## src/rtl/arith_pkg.sv

```systemverilog
// Shared types for the arith_engine block: operation codes, FSM states and
// the per-operation iteration count.
package arith_pkg;

    typedef enum logic [1:0] {
        OP_DIV  = 2'b00,
        OP_SQRT = 2'b01,
        OP_MUL  = 2'b10,
        OP_RSV  = 2'b11
    } opcode_e;

    typedef enum logic [1:0] {
        StIdle,
        StLoad,
        StCalc,
        StDone
    } state_e;

    // Root extraction retires two radicand bits per step, so it needs half the steps.
    function automatic int unsigned calc_iters(input opcode_e op, input int unsigned w);
        return (op == OP_SQRT) ? w / 2 : w;
    endfunction

endpackage

```

## src/rtl/iteration_counter.sv

```systemverilog
// Counts CALC cycles up to a loadable terminal count; last flags the final iteration.
module iteration_counter #(
    parameter int unsigned CNT_W = 4
) (
    input  logic             clk,
    input  logic             rst,
    input  logic             load,
    input  logic             en,
    input  logic [CNT_W-1:0] term,
    output logic             last
);

    logic [CNT_W-1:0] count_q;
    logic [CNT_W-1:0] term_q;

    always_ff @(posedge clk) begin
        if (rst) begin
            count_q <= '0;
            term_q  <= '0;
        end else if (load) begin
            count_q <= '0;
            term_q  <= term;
        end else if (en) begin
            count_q <= count_q + CNT_W'(1);
        end
    end

    assign last = (count_q == term_q - CNT_W'(1));

endmodule

```

## src/rtl/arith_engine.sv

```systemverilog
// Sequential multiply / divide / square-root engine with sign-magnitude operands.
// Define ARITH_ENGINE_SQRT_EN to build the square-root datapath; otherwise opcode 01 is illegal.
module arith_engine
    import arith_pkg::*;
#(
    parameter int unsigned WORD_LENGHT = 8
) (
    input  logic                       clk,
    input  logic                       rst,
    input  logic                       start,
    input  logic [1:0]                 opCode,
    input  logic [WORD_LENGHT-1:0]     operand_1,
    input  logic [WORD_LENGHT-1:0]     operand_2,
    input  logic                       sign_1,
    input  logic                       sign_2,
    output logic [2*WORD_LENGHT-1:0]   result,
    output logic                       result_sign,
    output logic [WORD_LENGHT-1:0]     remainder,
    output logic                       busy,
    output logic                       done,
    output logic                       error
);

    localparam int unsigned W  = WORD_LENGHT;
    localparam int unsigned CW = $clog2(W + 1);

    state_e         state_q;
    opcode_e        op_q;
    logic [W-1:0]   a_q, b_q;
    logic           s1_q, s2_q;

    // Multiply: {accumulator, multiplier} shifted right once per step.
    logic [2*W:0]   mul_q, mul_nxt;
    logic [W:0]     mul_sum;
    // Restoring divide: partial remainder and quotient/dividend shift register.
    logic [W-1:0]   div_rem_q, div_rem_nxt;
    logic [W-1:0]   div_quo_q, div_quo_nxt;
    logic [W:0]     div_sh;
`ifdef ARITH_ENGINE_SQRT_EN
    logic [W-1:0]   sq_rad_q, sq_rem_q, sq_root_q;
    logic [W-1:0]   sq_rem_nxt, sq_root_nxt;
    logic [W+1:0]   sq_sh, sq_trial;
`endif

    logic [2*W-1:0] fin_res;
    logic [W-1:0]   fin_rem;
    logic           fin_sign;
    logic           op_illegal;
    logic           iter_last;

    iteration_counter #(
        .CNT_W(CW)
    ) u_iter_cnt (
        .clk (clk),
        .rst (rst),
        .load(state_q == StLoad),
        .en  (state_q == StCalc),
        .term(CW'(calc_iters(op_q, W))),
        .last(iter_last)
    );

    always_comb begin
        mul_sum = mul_q[2*W:W] + (mul_q[0] ? {1'b0, a_q} : '0);
        mul_nxt = {1'b0, mul_sum, mul_q[W-1:1]};

        div_sh = {div_rem_q, div_quo_q[W-1]};
        if (div_sh >= {1'b0, b_q}) begin
            div_rem_nxt = W'(div_sh - {1'b0, b_q});
            div_quo_nxt = {div_quo_q[W-2:0], 1'b1};
        end else begin
            div_rem_nxt = div_sh[W-1:0];
            div_quo_nxt = {div_quo_q[W-2:0], 1'b0};
        end

`ifdef ARITH_ENGINE_SQRT_EN
        sq_sh    = {sq_rem_q, sq_rad_q[W-1:W-2]};
        sq_trial = {sq_root_q, 2'b01};
        if (sq_sh >= sq_trial) begin
            sq_rem_nxt  = W'(sq_sh - sq_trial);
            sq_root_nxt = {sq_root_q[W-2:0], 1'b1};
        end else begin
            sq_rem_nxt  = W'(sq_sh);
            sq_root_nxt = {sq_root_q[W-2:0], 1'b0};
        end
`endif

        fin_res = '0;
        fin_rem = '0;
        case (op_q)
            OP_MUL: fin_res = mul_nxt[2*W-1:0];
            OP_DIV: begin
                fin_res = {{W{1'b0}}, div_quo_nxt};
                fin_rem = div_rem_nxt;
            end
`ifdef ARITH_ENGINE_SQRT_EN
            OP_SQRT: begin
                fin_res = {{W{1'b0}}, sq_root_nxt};
                fin_rem = sq_rem_nxt;
            end
`endif
            default: ;
        endcase
        fin_sign = (op_q != OP_SQRT) && (s1_q ^ s2_q) && (fin_res != '0);

`ifdef ARITH_ENGINE_SQRT_EN
        op_illegal = (op_q == OP_RSV) || ((op_q == OP_DIV) && (b_q == '0)) ||
                     ((op_q == OP_SQRT) && s1_q);
`else
        op_illegal = (op_q == OP_RSV) || ((op_q == OP_DIV) && (b_q == '0)) ||
                     (op_q == OP_SQRT);
`endif
    end

    always_ff @(posedge clk) begin
        if (rst) begin
            state_q     <= StIdle;
            op_q        <= OP_DIV;
            a_q         <= '0;
            b_q         <= '0;
            s1_q        <= 1'b0;
            s2_q        <= 1'b0;
            mul_q       <= '0;
            div_rem_q   <= '0;
            div_quo_q   <= '0;
`ifdef ARITH_ENGINE_SQRT_EN
            sq_rad_q    <= '0;
            sq_rem_q    <= '0;
            sq_root_q   <= '0;
`endif
            result      <= '0;
            remainder   <= '0;
            result_sign <= 1'b0;
            busy        <= 1'b0;
            done        <= 1'b0;
            error       <= 1'b0;
        end else begin
            done <= 1'b0;
            case (state_q)
                StIdle: begin
                    if (start) begin
                        op_q    <= opcode_e'(opCode);
                        a_q     <= operand_1;
                        b_q     <= operand_2;
                        s1_q    <= sign_1;
                        s2_q    <= sign_2;
                        error   <= 1'b0;
                        busy    <= 1'b1;
                        state_q <= StLoad;
                    end
                end
                StLoad: begin
                    mul_q     <= {{(W + 1){1'b0}}, b_q};
                    div_rem_q <= '0;
                    div_quo_q <= a_q;
`ifdef ARITH_ENGINE_SQRT_EN
                    sq_rad_q  <= a_q;
                    sq_rem_q  <= '0;
                    sq_root_q <= '0;
`endif
                    if (op_illegal) begin
                        result      <= '0;
                        remainder   <= '0;
                        result_sign <= 1'b0;
                        error       <= 1'b1;
                        done        <= 1'b1;
                        state_q     <= StDone;
                    end else begin
                        state_q <= StCalc;
                    end
                end
                StCalc: begin
                    mul_q     <= mul_nxt;
                    div_rem_q <= div_rem_nxt;
                    div_quo_q <= div_quo_nxt;
`ifdef ARITH_ENGINE_SQRT_EN
                    sq_rad_q  <= {sq_rad_q[W-3:0], 2'b00};
                    sq_rem_q  <= sq_rem_nxt;
                    sq_root_q <= sq_root_nxt;
`endif
                    // Commit the final step's values directly so outputs change only on DONE entry.
                    if (iter_last) begin
                        result      <= fin_res;
                        remainder   <= fin_rem;
                        result_sign <= fin_sign;
                        done        <= 1'b1;
                        state_q     <= StDone;
                    end
                end
                StDone: begin
                    busy    <= 1'b0;
                    state_q <= StIdle;
                end
                default: state_q <= StIdle;
            endcase
        end
    end

endmodule

```

## config.mk

```make
export PLATFORM = asap7
export DESIGN_NAME = arith_engine
export DESIGN_NICKNAME = d
export VERILOG_FILES = /design/src/rtl/arith_pkg.sv /design/src/rtl/iteration_counter.sv /design/src/rtl/arith_engine.sv
export SDC_FILE = /design/constraint.sdc
export NUM_CORES = 1
export LEC_CHECK = 0
export BUFFER_PORTS_ARGS = -buffer_cell BUFx4_ASAP7_75t_R
export CAP_MARGIN = 20
export CORE_AREA = 1 1 14.2 14.4
export CORNER = TC
export CTS_CLUSTER_SIZE = 16
export DETAILED_ROUTE_END_ITERATION = 6
export DIE_AREA = 0 0 15.2 15.4
export SETUP_SLACK_MARGIN = 2.0
export SYNTH_ARGS = -nofsm -noshare
export SYNTH_HDL_FRONTEND = slang
export SYNTH_SLANG_ARGS = --single-unit
```

## constraint.sdc

```tcl
# times in ps, capacitances in fF
create_clock -name clk -period 820 [get_ports clk]
set_input_delay 164 -clock clk [delete_from_list [all_inputs] [get_ports clk]]
set_output_delay 164 -clock clk [all_outputs]
set_load 0.5 [all_outputs]
```

# Word level (Yosys, flattened, before mapping)
# Index checks and enable logic that the tools add are counted.
[totals]
reg_bits = 91
latch_bits = 0
ram_bits = 0
rom_bits = 0
inputBits = 23
output_inout_bits = 28
wordCells = 82
n_memories = 0
[op_classes]
n_addsub = 4
multipliers = 0
div = 0
n_lt_le_gt_ge = 1
n_eq_ne = 11
shift = 0
muxes = 30
bitwise_logic = 1
n_reduce_logical = 18
[ops]
columns = ["cell", "n"]
rows = [
  ["one-hot mux 16 bit (2 select lines)", 2],
  ["one-hot mux 8 bit (2 select lines)", 3],
  ["two-way mux 8 bit", 5],
  ["one-hot mux 17 bit (2 select lines)", 1],
  ["two-way mux 16 bit", 2],
  ["nonzero test 16 bit", 1],
  ["adder 9 x 8 -> 9 bit", 1],
  ["greater-or-equal comparator 9 x 8 -> 1 bit", 1],
  ["two-way mux 1 bit", 9],
  ["== test 2 bit, second input constant", 4],
  ["logical NOT 8 bit", 1],
  ["one-hot mux 1 bit (2 select lines)", 4],
  ["one-hot mux 2 bit (4 select lines)", 1],
  ["subtractor 8 bit", 1],
  ["!= test 2 bit, second input constant", 3],
  ["AND reduction 2 bit", 3],
  ["AND reduction 3 bit", 2],
  ["nonzero test 2 bit", 3],
  ["adder 4 x 1 -> 4 bit, second input constant", 1],
  ["== test 2 x 1 -> 1 bit, second input constant", 2],
  ["== test 4 bit", 1],
  ["logical NOT 2 bit", 2],
  ["two-way mux 2 bit", 2],
  ["two-way mux 4 bit", 1],
  ["6 further kinds", 9],
]

# Logic depth before layout (Yosys ltp)
# Gate-level depths: netlist (run 1).
[logic_depth]
depth_word = 7
depth_mapped = 13
ltp_nobuf = 12

# Modules after synthesis
# From an unflattened synthesis (run 1), not the netlist that was laid out.
[hier_totals]
hier_cells = 639
area_unflattened_um2 = 81.050
[by_module_without_submodules]
columns = ["mod", "instances", "cells_per_inst", "area_each_um2", "seq_area_each_um2"]
rows = [
  ["arith_engine", 1, 591, 74.722, 23.911],
  ["iteration_counter", 1, 48, 6.328, 2.333],
]

# Least setup slack after synthesis (run 1)
# Ideal clock, no wire load.
[synth_path]
path_type = "flip-flop to flip-flop"
from = "reg mul_q[0]"
to = "reg result_sign"
setup_time_ps = 21.4
arrival_ps = 450.8
required_ps = 798.6
slack_ps = 347.8
stages_incl_launch_ff = 13
n_path_buf = 2
synth_period_minus_slack_ps = 472.2
cell_sequence = "DFFHQNx1 -> BUFx2 -> BUFx2 -> NOR2x1 -> FAx1 -> INVx1 -> FAx1 -> AND4x1 -> OAI21x1 -> AOI211x1 -> OA211x2 -> OA221x2 -> OAI22x1"
[synth_between]
elab_chain_cells = 7
[synth_rtl]
columns = ["item", "line_no", "text"]
rows = [
  ["from (decl)", "arith_engine.sv:33", "logic [2*W:0] mul_q, mul_nxt;"],
  ["from (signal assigned)", "arith_engine.sv:152", "mul_q <= {{(W + 1){1'b0}}, b_q};"],
  ["from (signal assigned)", "arith_engine.sv:172", "mul_q <= mul_nxt;"],
  ["two-way mux 8 bit", "arith_engine.sv:63", "mul_sum = mul_q[2*W:W] + (mul_q[0] ? {1'b0, a_q} : '0);"],
  ["adder 9 x 8 -> 9 bit", "arith_engine.sv:63", ""],
  ["one-hot mux 16 bit (2 select lines)", "arith_engine.sv:89", "case (op_q)"],
  ["nonzero test 16 bit", "arith_engine.sv:103", "fin_sign = (op_q != OP_SQRT) && (s1_q ^ s2_q) && (fin_res != '0);"],
  ["logical AND 1 bit", "arith_engine.sv:103", ""],
  ["two-way mux 1 bit", "arith_engine.sv:181", "if (iter_last) begin"],
  ["one-hot mux 1 bit (2 select lines)", "arith_engine.sv:138", "case (state_q)"],
  ["to (signal assigned)", "arith_engine.sv:184", "result_sign <= fin_sign;"],
  ["to (decl)", "arith_engine.sv:17", "output logic result_sign,"],
]
# Every way passes these cells. The select of a mux whose other input is x is not followed.
# A chain may end at the register's enable or synchronous reset.

# Final worst setup path (run 1)
# Same ends and word-level chain as after synthesis.

==> results.yml, run 1 <==
outcome:
  status: "finished clean"
cts:
  cts_setup_buffers: 0
  cts_sinks: 88
  cts_root_buf: "BUFx4"
  cts_buffers: 9
  cts.clk_slew.worst_paths_ps: 27
  cts_resized: 0
  cts_tree: "done"
  clk_latency_ps: 65
  cts.hold.buffers_added: 0
  cts_max_path_buffers: 2
  cts-htree-levels: 3
yosys:
  syn_area_per_cell_sq_um: 0.126
  syn_nets: 640
  synth_top_cell_by_area: "DFFHQNx1"
  syn_inst: 614
  synth_top_cells_by_area: "DFFHQNx1 (33%), OA211x2 (7.4%), AND2x2 (5.4%)"
  yosysTopAreaCellShare: 0.332
  ys_types: 42
  synth_seq_area_share: 0.332
  syn_area_sq_um: 77.2
  yosys_warnings: 1
  ys_seq_elements: 88
route:
  firstDrtPassIters: 4
  drc: 0
  antenna_left: 0
  num_vias: 5436
  routed_wl_um: 1610
  drt-initial-drc-count: 112
  routed_via_density: 7.40
  wl_per_cell_um: 2.19
floorplanning:
  start_util: 0.445
  core_sq_um: 174
  die_area_sq_um: 234
  fp.dieH_um: 15.4
  die_w_um: 15.2
  rows: 49
  ioPinCount: 51
layout:
  seq_area_sq_um: 25.7
  synthToLayoutAreaGrowth_pct: 8.44
  insertedDiodeCount: 0
  fillers: 892
  drive_gt1_frac: 0.380
  nets: 659
  multi_input_area_sq_um: 44.9
  post-route-util: 0.482
sta:
  tns_ps: 0
  timing.fmax_mhz: 1880
  tightest_slew_ps: 201
  setup_viol: 0
  hold_viol_final: 0
  rsz0062_at_grt: "no"
  finalCritPeriodShare: 0.648
  slew_viol_final: 0
  max_slew_margin: 0.372
  fin_crit_ps: 531
  fin_skew_ps: 4.49
worst_setup_path:
  cp.required_ps: 872
  arrival_ps: 584
  path_max_fanout: 25
  cp-end-kind: "register"
  critical_path_class: "register to register"
  start_kind: "register"
global_route:
  grt_overflow: 0
  grt_pass1_vias: 4855
  track_usage: 0.0843
  grt_max_degree: 52
  grt_pass1_wl_um: 2520
place:
  io_buffers: 50
  place_congestion: 0.558
  dp_hpwl_um: 1180
pwr:
  p_leak_nw: 78.7
  peakVddDrop_v: 0.00105
  powerDensity_nw_per_um2: 3740
worst_hold_path:
  hold_path.class: "register to register"
flow_run:
  drv_cap: 0
critical path, stage by stage (launching register included):
cell and delay (ps):
DFFHQNx1 134, OR3x1 46, INVx1 15, FAx1 42
INVx1 24, FAx1 89, AND4x1 40, OAI21x1 14
AOI211x1 19, OA211x2 45, OA221x2 27, OAI22x1 14
cell families after synthesis:
family,Yosys count,synth area share
AO/OA/AOI/OAI,190,0.293
XOR/XNOR,22,0.0466
adder cells (fa/ha/maj),5,0.0113
buffers and inverters,115,0.0865
flip-flops,88,0.332
AND/OR/NAND/NOR,194,0.230
per-stage QoR:
| stage | worst slack (ps) | cells | area (sq um) | hold slack (ps) | power [W] |
|---|---|---|---|---|---|
| 3_5_place_dp | 297 | 720 | 81.8 | 54.3 | 0.000234 |
| 2_1_floorplan | 348 | 614 | 77.2 | 50.5 | 0.000226 |
| 5_1_grt | 272 | 735 | 83.7 | 55.6 | 0.000324 |
| 6_report | 289 | 735 | 83.7 | 53.9 | 0.000314 |
| 4_1_cts | 297 | 735 | 83.7 | 54.6 | 0.000315 |
| 3_3_place_gp | 308 | 720 | 81.8 | 54.8 | 0.000233 |
placed cells by master, fill, tap and decap left out, types with 2 or more instances in the layout:
cell       n
DFFHQNx1  88
FAx1       3
OAI21x1    7
AOI211x1  10
NOR2x1    25
XOR2x2     4
OR4x1      6
MAJx2      2
NOR3x1     5
AO221x1    4
AND4x1     4
XNOR2x1    5
AO21x1    36
AO22x1     4
BUFx4     59
OR5x1      2
BUFx2      2
AND2x2    48
OAI22x1   18
XNOR2x2   13
OA22x2     3
INVx1     69
AO32x1    16
OR2x2     18
NAND2x1   42
OA211x2   49
BUFx3      3
AO211x2    2
OA21x2    29
AOI22x1    3
AOI21x1    6
AND3x1    21
OR3x1     19
metal layers:
metal | track usage | routed length (um) | vias up
M1 | - | - | 2154
M7 | 0 | 0 | -
M6 | 0 | 0 | 0
M4 | 0.0260 | 133 | 28
M3 | 0.155 | 742 | 273
M5 | 0.0227 | 34 | 0
M2 | 0.210 | 703 | 2981
Yosys cell counts (all sizes together):
cell type	number
AND4	4
MAJ	2
OA211	49
OR2	18
FA	3
DFFHQN	88
NAND2	43
AO211	2
AOI211	10
NAND3	1
XOR2	4
AND2	49
AND5	1
AO221	4
AO31	1
XNOR2	18
OR3	19
OA221	1
AO21	36
NOR2	25
AND3	21
OA21	29
OR5	2
OA22	3
OR4	6
AOI22	3
NOR3	5
AO32	16
AOI21	6
OAI22	18
INV	70
OAI21	7
BUF	45
AO33	1
AO22	4
sequential cells by signal, summed over array words and instances (netlist names):
signal	cells
mul_q	16
result	16
a_q	8
b_q	8
div_quo_q	8
div_rem_q	8
remainder	8
u_iter_cnt.count_q	4
op_q	2
state_q	2
u_iter_cnt.term_q	2
busy	1
done	1
error	1
result_sign	1
s1_q	1
s2_q	1
report_power, final:
group          switching, W  total (W)  internal, W
logic             0.0000393  0.0000792    0.0000399
clock network     0.0000429  0.0000850    0.0000421
registers         0.0000129   0.000149     0.000136
path summary, 6_finish.rpt:
| kind | from | end | slack [ps] | cells past startpoint |
|---|---|---|---|---|
| setup / recovery | mul_q[0]$_SDFFE_PP0P_ | result_sign$_SDFFE_PP0P_ | 289 | 11 |
| hold / removal | result_sign$_SDFFE_PP0P_ | result_sign$_SDFFE_PP0P_ | 54 | 1 |
| setup reg to reg | mul_q[0]$_SDFFE_PP0P_ | result_sign$_SDFFE_PP0P_ | 289 | 11 |
| hold reg to reg | result_sign$_SDFFE_PP0P_ | result_sign$_SDFFE_PP0P_ | 54 | 1 |
area by class of cell:
class / instances / share of cell area
Clock buffer: 14 / 0.0218
Clock inverter: 1 / 0.000871
Inverter: 70 / 0.0367
Multi-Input combinational cell: 411 / 0.536
Sequential cell: 88 / 0.306
Tap cell: 98 / 0.0341
Timing Repair Buffer: 53 / 0.0641
(Power assumes the default switching activity.)
==> run 2, diff against run 1 <==
- PLACE_DENSITY: default -> 0.67
- clock period: 820 -> 430 ps (I/O delays scaled with it)
==> results.yml, run 2 (synthesized netlist as in run 1, its figures left out) <==
outcome:
  status: "finished clean"
pwr:
  swShare: 0.306
  peakVddDrop_v: 0.00248
  switchingPower_w: 0.000187
  total_power_w: 0.000612
  p_leak_nw: 81.7
  powerDensity_nw_per_um2: 7170
  pwr-share-comb: 0.266
  internal_power_w: 0.000425
  pwr-share-clk: 0.280
  seqPwrFrac: 0.454
sta:
  tns_ps: 0
  finalCritPeriodShare: 0.965
  max_slew_margin: 0.561
  hold_viol_final: 0
  tightest_slew_ps: 140
  timing.fmax_mhz: 2410
  whs_ps: 54.2
  rsz0062_at_grt: "no"
  slew_viol_final: 0
  setup_viol: 0
  fin_skew_ps: 4.64
  fin_crit_ps: 415
route:
  routed_via_density: 7.56
  wl_per_cell_um: 2.17
  routed_wl_um: 1630
  drt-initial-drc-count: 96
  firstDrtPassIters: 4
  antenna_left: 0
  drc: 0
  num_vias: 5685
  wl_m4_um: 144
  m2_length_um: 688
  dr_wl_m3_um: 758
worst_setup_path:
  regToRegEndpoint: "result_sign$_SDFFE_PP0P_"
  cp-end-kind: "register"
  arrival_ps: 467
  path_max_fanout: 4
  reg2reg_from: "mul_q[0]$_SDFFE_PP0P_"
  critical_path_class: "register to register"
  start_kind: "register"
  worst-r2r-cell-count: 12
  cp.required_ps: 482
  reg2reg_setup_slack_ps: 15
place:
  place_congestion: 0.564
  io_buffers: 50
  dp_hpwl_um: 1190
  place_area_sq_um: 83.3
cts:
  cts_resized: 0
  cts_sinks: 88
  clk_latency_ps: 65
  cts-htree-levels: 3
  cts_setup_buffers: 0
  cts_buffers: 9
  cts_max_path_buffers: 2
  cts.hold.buffers_added: 0
  cts_root_buf: "BUFx4"
  cts.clk_slew.worst_paths_ps: 27
  cts_tree: "done"
layout:
  final_common_cell: "DFFHQNx1"
  seq_area_sq_um: 25.7
  largestRegisters: "mul_q (16), result (16)"
  insertedDiodeCount: 0
  nets: 675
  layout.cells.most_common_list: "DFFHQNx1 (88), INVx1 (69), BUFx4 (59)"
  drive_gt1_frac: 0.396
  multi_input_area_sq_um: 44.9
  synthToLayoutAreaGrowth_pct: 10.5
  final_area_sq_um: 85.4
  fillers: 901
floorplanning:
  die_w_um: 15.2
  fp.dieH_um: 15.4
  rows: 49
  ioPinCount: 51
  die_area_sq_um: 234
  core_sq_um: 174
  start_util: 0.445
global_route:
  grt_max_degree: 39
  track_usage: 0.0855
  grt_pass1_wl_um: 2600
  grt_pass1_vias: 5112
  grt_overflow: 0
worst_hold_path:
  hold-path-endpoint: "result_sign$_SDFFE_PP0P_"
  min_path_cells: 1
  min_from: "result_sign$_SDFFE_PP0P_"
  hold_path.class: "register to register"
flow_run:
  drv_cap: 0
[run 2: per-layer routing]
metal / GRT usage / vias up / share of wire
M4: 0.0187 / 37 / 0.088
M3: 0.160 / 336 / 0.46
M1: - / 2187 / -
M5: 0.0258 / 0 / 0.026
M2: 0.214 / 3125 / 0.42
M6: 0 / 0 / 0
M7: 0 / - / 0
[run 2: per-stage QoR]
stage | utilization | std cells | setup slack, ps
2_1_floorplan | - | 614 | -20.1
3_3_place_gp | 0.480 | 736 | 22.5
3_5_place_dp | 0.480 | 736 | 15.2
4_1_cts | 0.492 | 752 | 14.6
5_1_grt | 0.492 | 752 | 2.94
6_report | 0.492 | 752 | 15.2
[run 2: cell type report]
class                   instances  share of cell area
multi-input cells             411               0.526
flip-flops and latches         88               0.301
repair buffers                 69              0.0799
inverters                      70              0.0360
well taps                      98              0.0335
clock buffers                  13              0.0215
clock inverters                 3             0.00256
[run 2: power by group through the flow]
stage	Sequential, W	Clock (W)	Combinational, W
floorplan	0.000281	0	0.000150
global placement	0.000288	0	0.000161
detailed placement	0.000289	0	0.000162
CTS	0.000278	0.000172	0.000163
global route	0.000279	0.000180	0.000170
finish	0.000278	0.000171	0.000163
[run 2: critical path: stages, from the launching register on]
cell	delay [ps]
DFFHQNx1	63
OR3x1	39
INVx1	19
FAx1	26
INVx1	20
FAx1	31
OR2x2	32
MAJx2	30
OAI21x1	25
XNOR2x2	46
AND5x1	24
OA221x2	32
OAI22x1	15
[run 2: worst max path at each step]
stage	slack, ps	cells after the start	startpoint	endpoint
final	15	12	mul_q[0]$_SDFFE_PP0P_	result_sign$_SDFFE_PP0P_
after global routing	3	12	mul_q[0]$_SDFFE_PP0P_	result_sign$_SDFFE_PP0P_
after CTS	15	12	mul_q[0]$_SDFFE_PP0P_	result_sign$_SDFFE_PP0P_
after detailed placement	15	12	mul_q[0]$_SDFFE_PP0P_	result_sign$_SDFFE_PP0P_
after global placement	22	12	mul_q[0]$_SDFFE_PP0P_	result_sign$_SDFFE_PP0P_
after floorplan	-20	13	mul_q[0]$_SDFFE_PP0P_	result_sign$_SDFFE_PP0P_
==> run 3, diff against run 2 <==
- CORE_AREA: 1 1 14.2 14.4 -> 0.8 0.8 14 14.2
- DIE_AREA: 0 0 15.2 15.4 -> 0 0 14.8 15
==> results.yml, run 3 (synthesized netlist as in run 1, its figures left out) <==
sta:
  fin_crit_ps: 412
  setup_viol: 0
  slew_viol_final: 0
  tns_ps: 0
  timing.fmax_mhz: 2430
  finalCritPeriodShare: 0.958
  tightest_slew_ps: 158
  fin_skew_ps: 4.59
  rsz0062_at_grt: "no"
  max_slew_margin: 0.507
  hold_viol_final: 0
global_route:
  track_usage: 0.0909
  grt_max_degree: 42
  grt_pass1_wl_um: 2580
  grt_overflow: 0
  grt_pass1_vias: 5196
floorplanning:
  core_sq_um: 174
  fp.dieH_um: 15
  die_area_sq_um: 222
  start_util: 0.443
  die_w_um: 14.8
  ioPinCount: 51
  rows: 49
layout:
  drive_gt1_frac: 0.397
  final_common_cell: "DFFHQNx1"
  final_area_sq_um: 85.5
  layout.cells.most_common_list: "DFFHQNx1 (88), INVx1 (69), BUFx4 (59)"
  insertedDiodeCount: 0
  nets: 676
  synthToLayoutAreaGrowth_pct: 10.7
  largestRegisters: "mul_q (16), result (16)"
cts:
  cts.clk_slew.worst_paths_ps: 27
  cts_root_buf: "BUFx4"
  cts.hold.buffers_added: 0
  cts-htree-levels: 3
  cts_setup_buffers: 0
  cts_max_path_buffers: 2
  cts_tree: "done"
  cts_sinks: 88
  cts_buffers: 9
  clk_latency_ps: 66
  cts_resized: 0
pwr:
  pwr-share-clk: 0.284
  pwr-share-comb: 0.265
  internal_power_w: 0.000429
  total_power_w: 0.000616
  swShare: 0.303
  powerDensity_nw_per_um2: 7210
  p_leak_nw: 81.8
  seqPwrFrac: 0.451
  peakVddDrop_v: 0.00210
  switchingPower_w: 0.000187
worst_setup_path:
  reg2reg_from: "mul_q[0]$_SDFFE_PP0P_"
  cp-startpoint: "mul_q[0]$_SDFFE_PP0P_"
  worst-r2r-cell-count: 12
  reg2reg_setup_slack_ps: 18
  path_max_fanout: 4
  crit_end: "result_sign$_SDFFE_PP0P_"
  cp.required_ps: 485
  start_kind: "register"
  critical_path_class: "register to register"
  cp-end-kind: "register"
  arrival_ps: 468
  regToRegEndpoint: "result_sign$_SDFFE_PP0P_"
route:
  antenna_left: 0
  wl_per_cell_um: 2.15
  drt-initial-drc-count: 149
  routed_via_density: 7.54
  num_vias: 5681
  firstDrtPassIters: 4
  routed_wl_um: 1620
  drc: 0
place:
  dp_hpwl_um: 1180
  place_congestion: 0.589
  place_area_sq_um: 83.3
  io_buffers: 50
flow_run:
  drv_cap: 0
outcome:
  status: "finished clean"
worst_hold_path:
  hold_path.class: "register to register"
[run 3: cell types whose count changed in the layout (fill, tap and decap cells not counted)]
| cell | delta |
|---|---|
| BUFx3 | +2 |
| BUFx4f | +1 |
| BUFx6f | -1 |
| INVx3 | -2 |
| INVx5 | +1 |
[run 3: routing by layer]
metal  vias to the layer above  wire length, um  track usage
M2                        3157              688        0.225
M5                           3               40       0.0284
M6                           0                3            0
M7                           -                0            0
M1                        2191                -            -
M4                          35              123       0.0198
M3                         295              766        0.171
[run 3: power by group through the flow]
| stage | Clock, W | Sequential (W) | Combinational, W |
|---|---|---|---|
| 2_1_floorplan | 0 | 0.000281 | 0.000150 |
| 3_3_place_gp | 0 | 0.000288 | 0.000161 |
| 3_5_place_dp | 0 | 0.000288 | 0.000162 |
| 4_1_cts | 0.000176 | 0.000278 | 0.000163 |
| 5_1_grt | 0.000184 | 0.000279 | 0.000171 |
| 6_report | 0.000175 | 0.000278 | 0.000164 |
[run 3: per-stage QoR]
stage                     setup slack (ps)  hold WS [ps]   util  std cells
after floorplan                      -20.1          50.6      -        614
after global placement                22.1          52.4  0.478        737
after detailed placement              18.2          53.0  0.478        737
after CTS                             19.2          51.7  0.490        753
after global routing                  4.78          48.7  0.490        753
final                                 17.9          52.6  0.490        753
[run 3: worst min path at each step]
stage | depth (start not counted) | slack [ps] | endpoint | from
floorplan | 1 | 51 | result_sign$_SDFFE_PP0P_ | result_sign$_SDFFE_PP0P_
global placement | 1 | 52 | result_sign$_SDFFE_PP0P_ | result_sign$_SDFFE_PP0P_
detailed placement | 1 | 53 | result_sign$_SDFFE_PP0P_ | result_sign$_SDFFE_PP0P_
CTS | 2 | 52 | remainder[7]$_SDFFE_PP0P_ | rst
global route | 2 | 49 | b_q[5]$_SDFFE_PP0P_ | operand_2[5]
finish | 1 | 53 | result_sign$_SDFFE_PP0P_ | result_sign$_SDFFE_PP0P_
[run 3: final cells by class]
cell class                      count  area [sq um]
Clock buffer                       14          1.95
Clock inverter                      2         0.175
Timing Repair Buffer               70          6.85
Inverter                           70          3.08
Tap cell                           98          2.86
Multi-Input combinational cell    411          44.9
Sequential cell                    88          25.7
Fill cell                         910          88.9
[run 3: worst max-delay path, stage by stage, from the launching register on]
cell,delay [ps]
DFFHQNx1,64
OR3x1,39
INVx1,18
FAx1,25
INVx1,20
FAx1,32
OR2x2,32
MAJx2,30
OAI21x1,25
XNOR2x2,46
AND5x1,24
OA221x2,32
OAI22x1,14
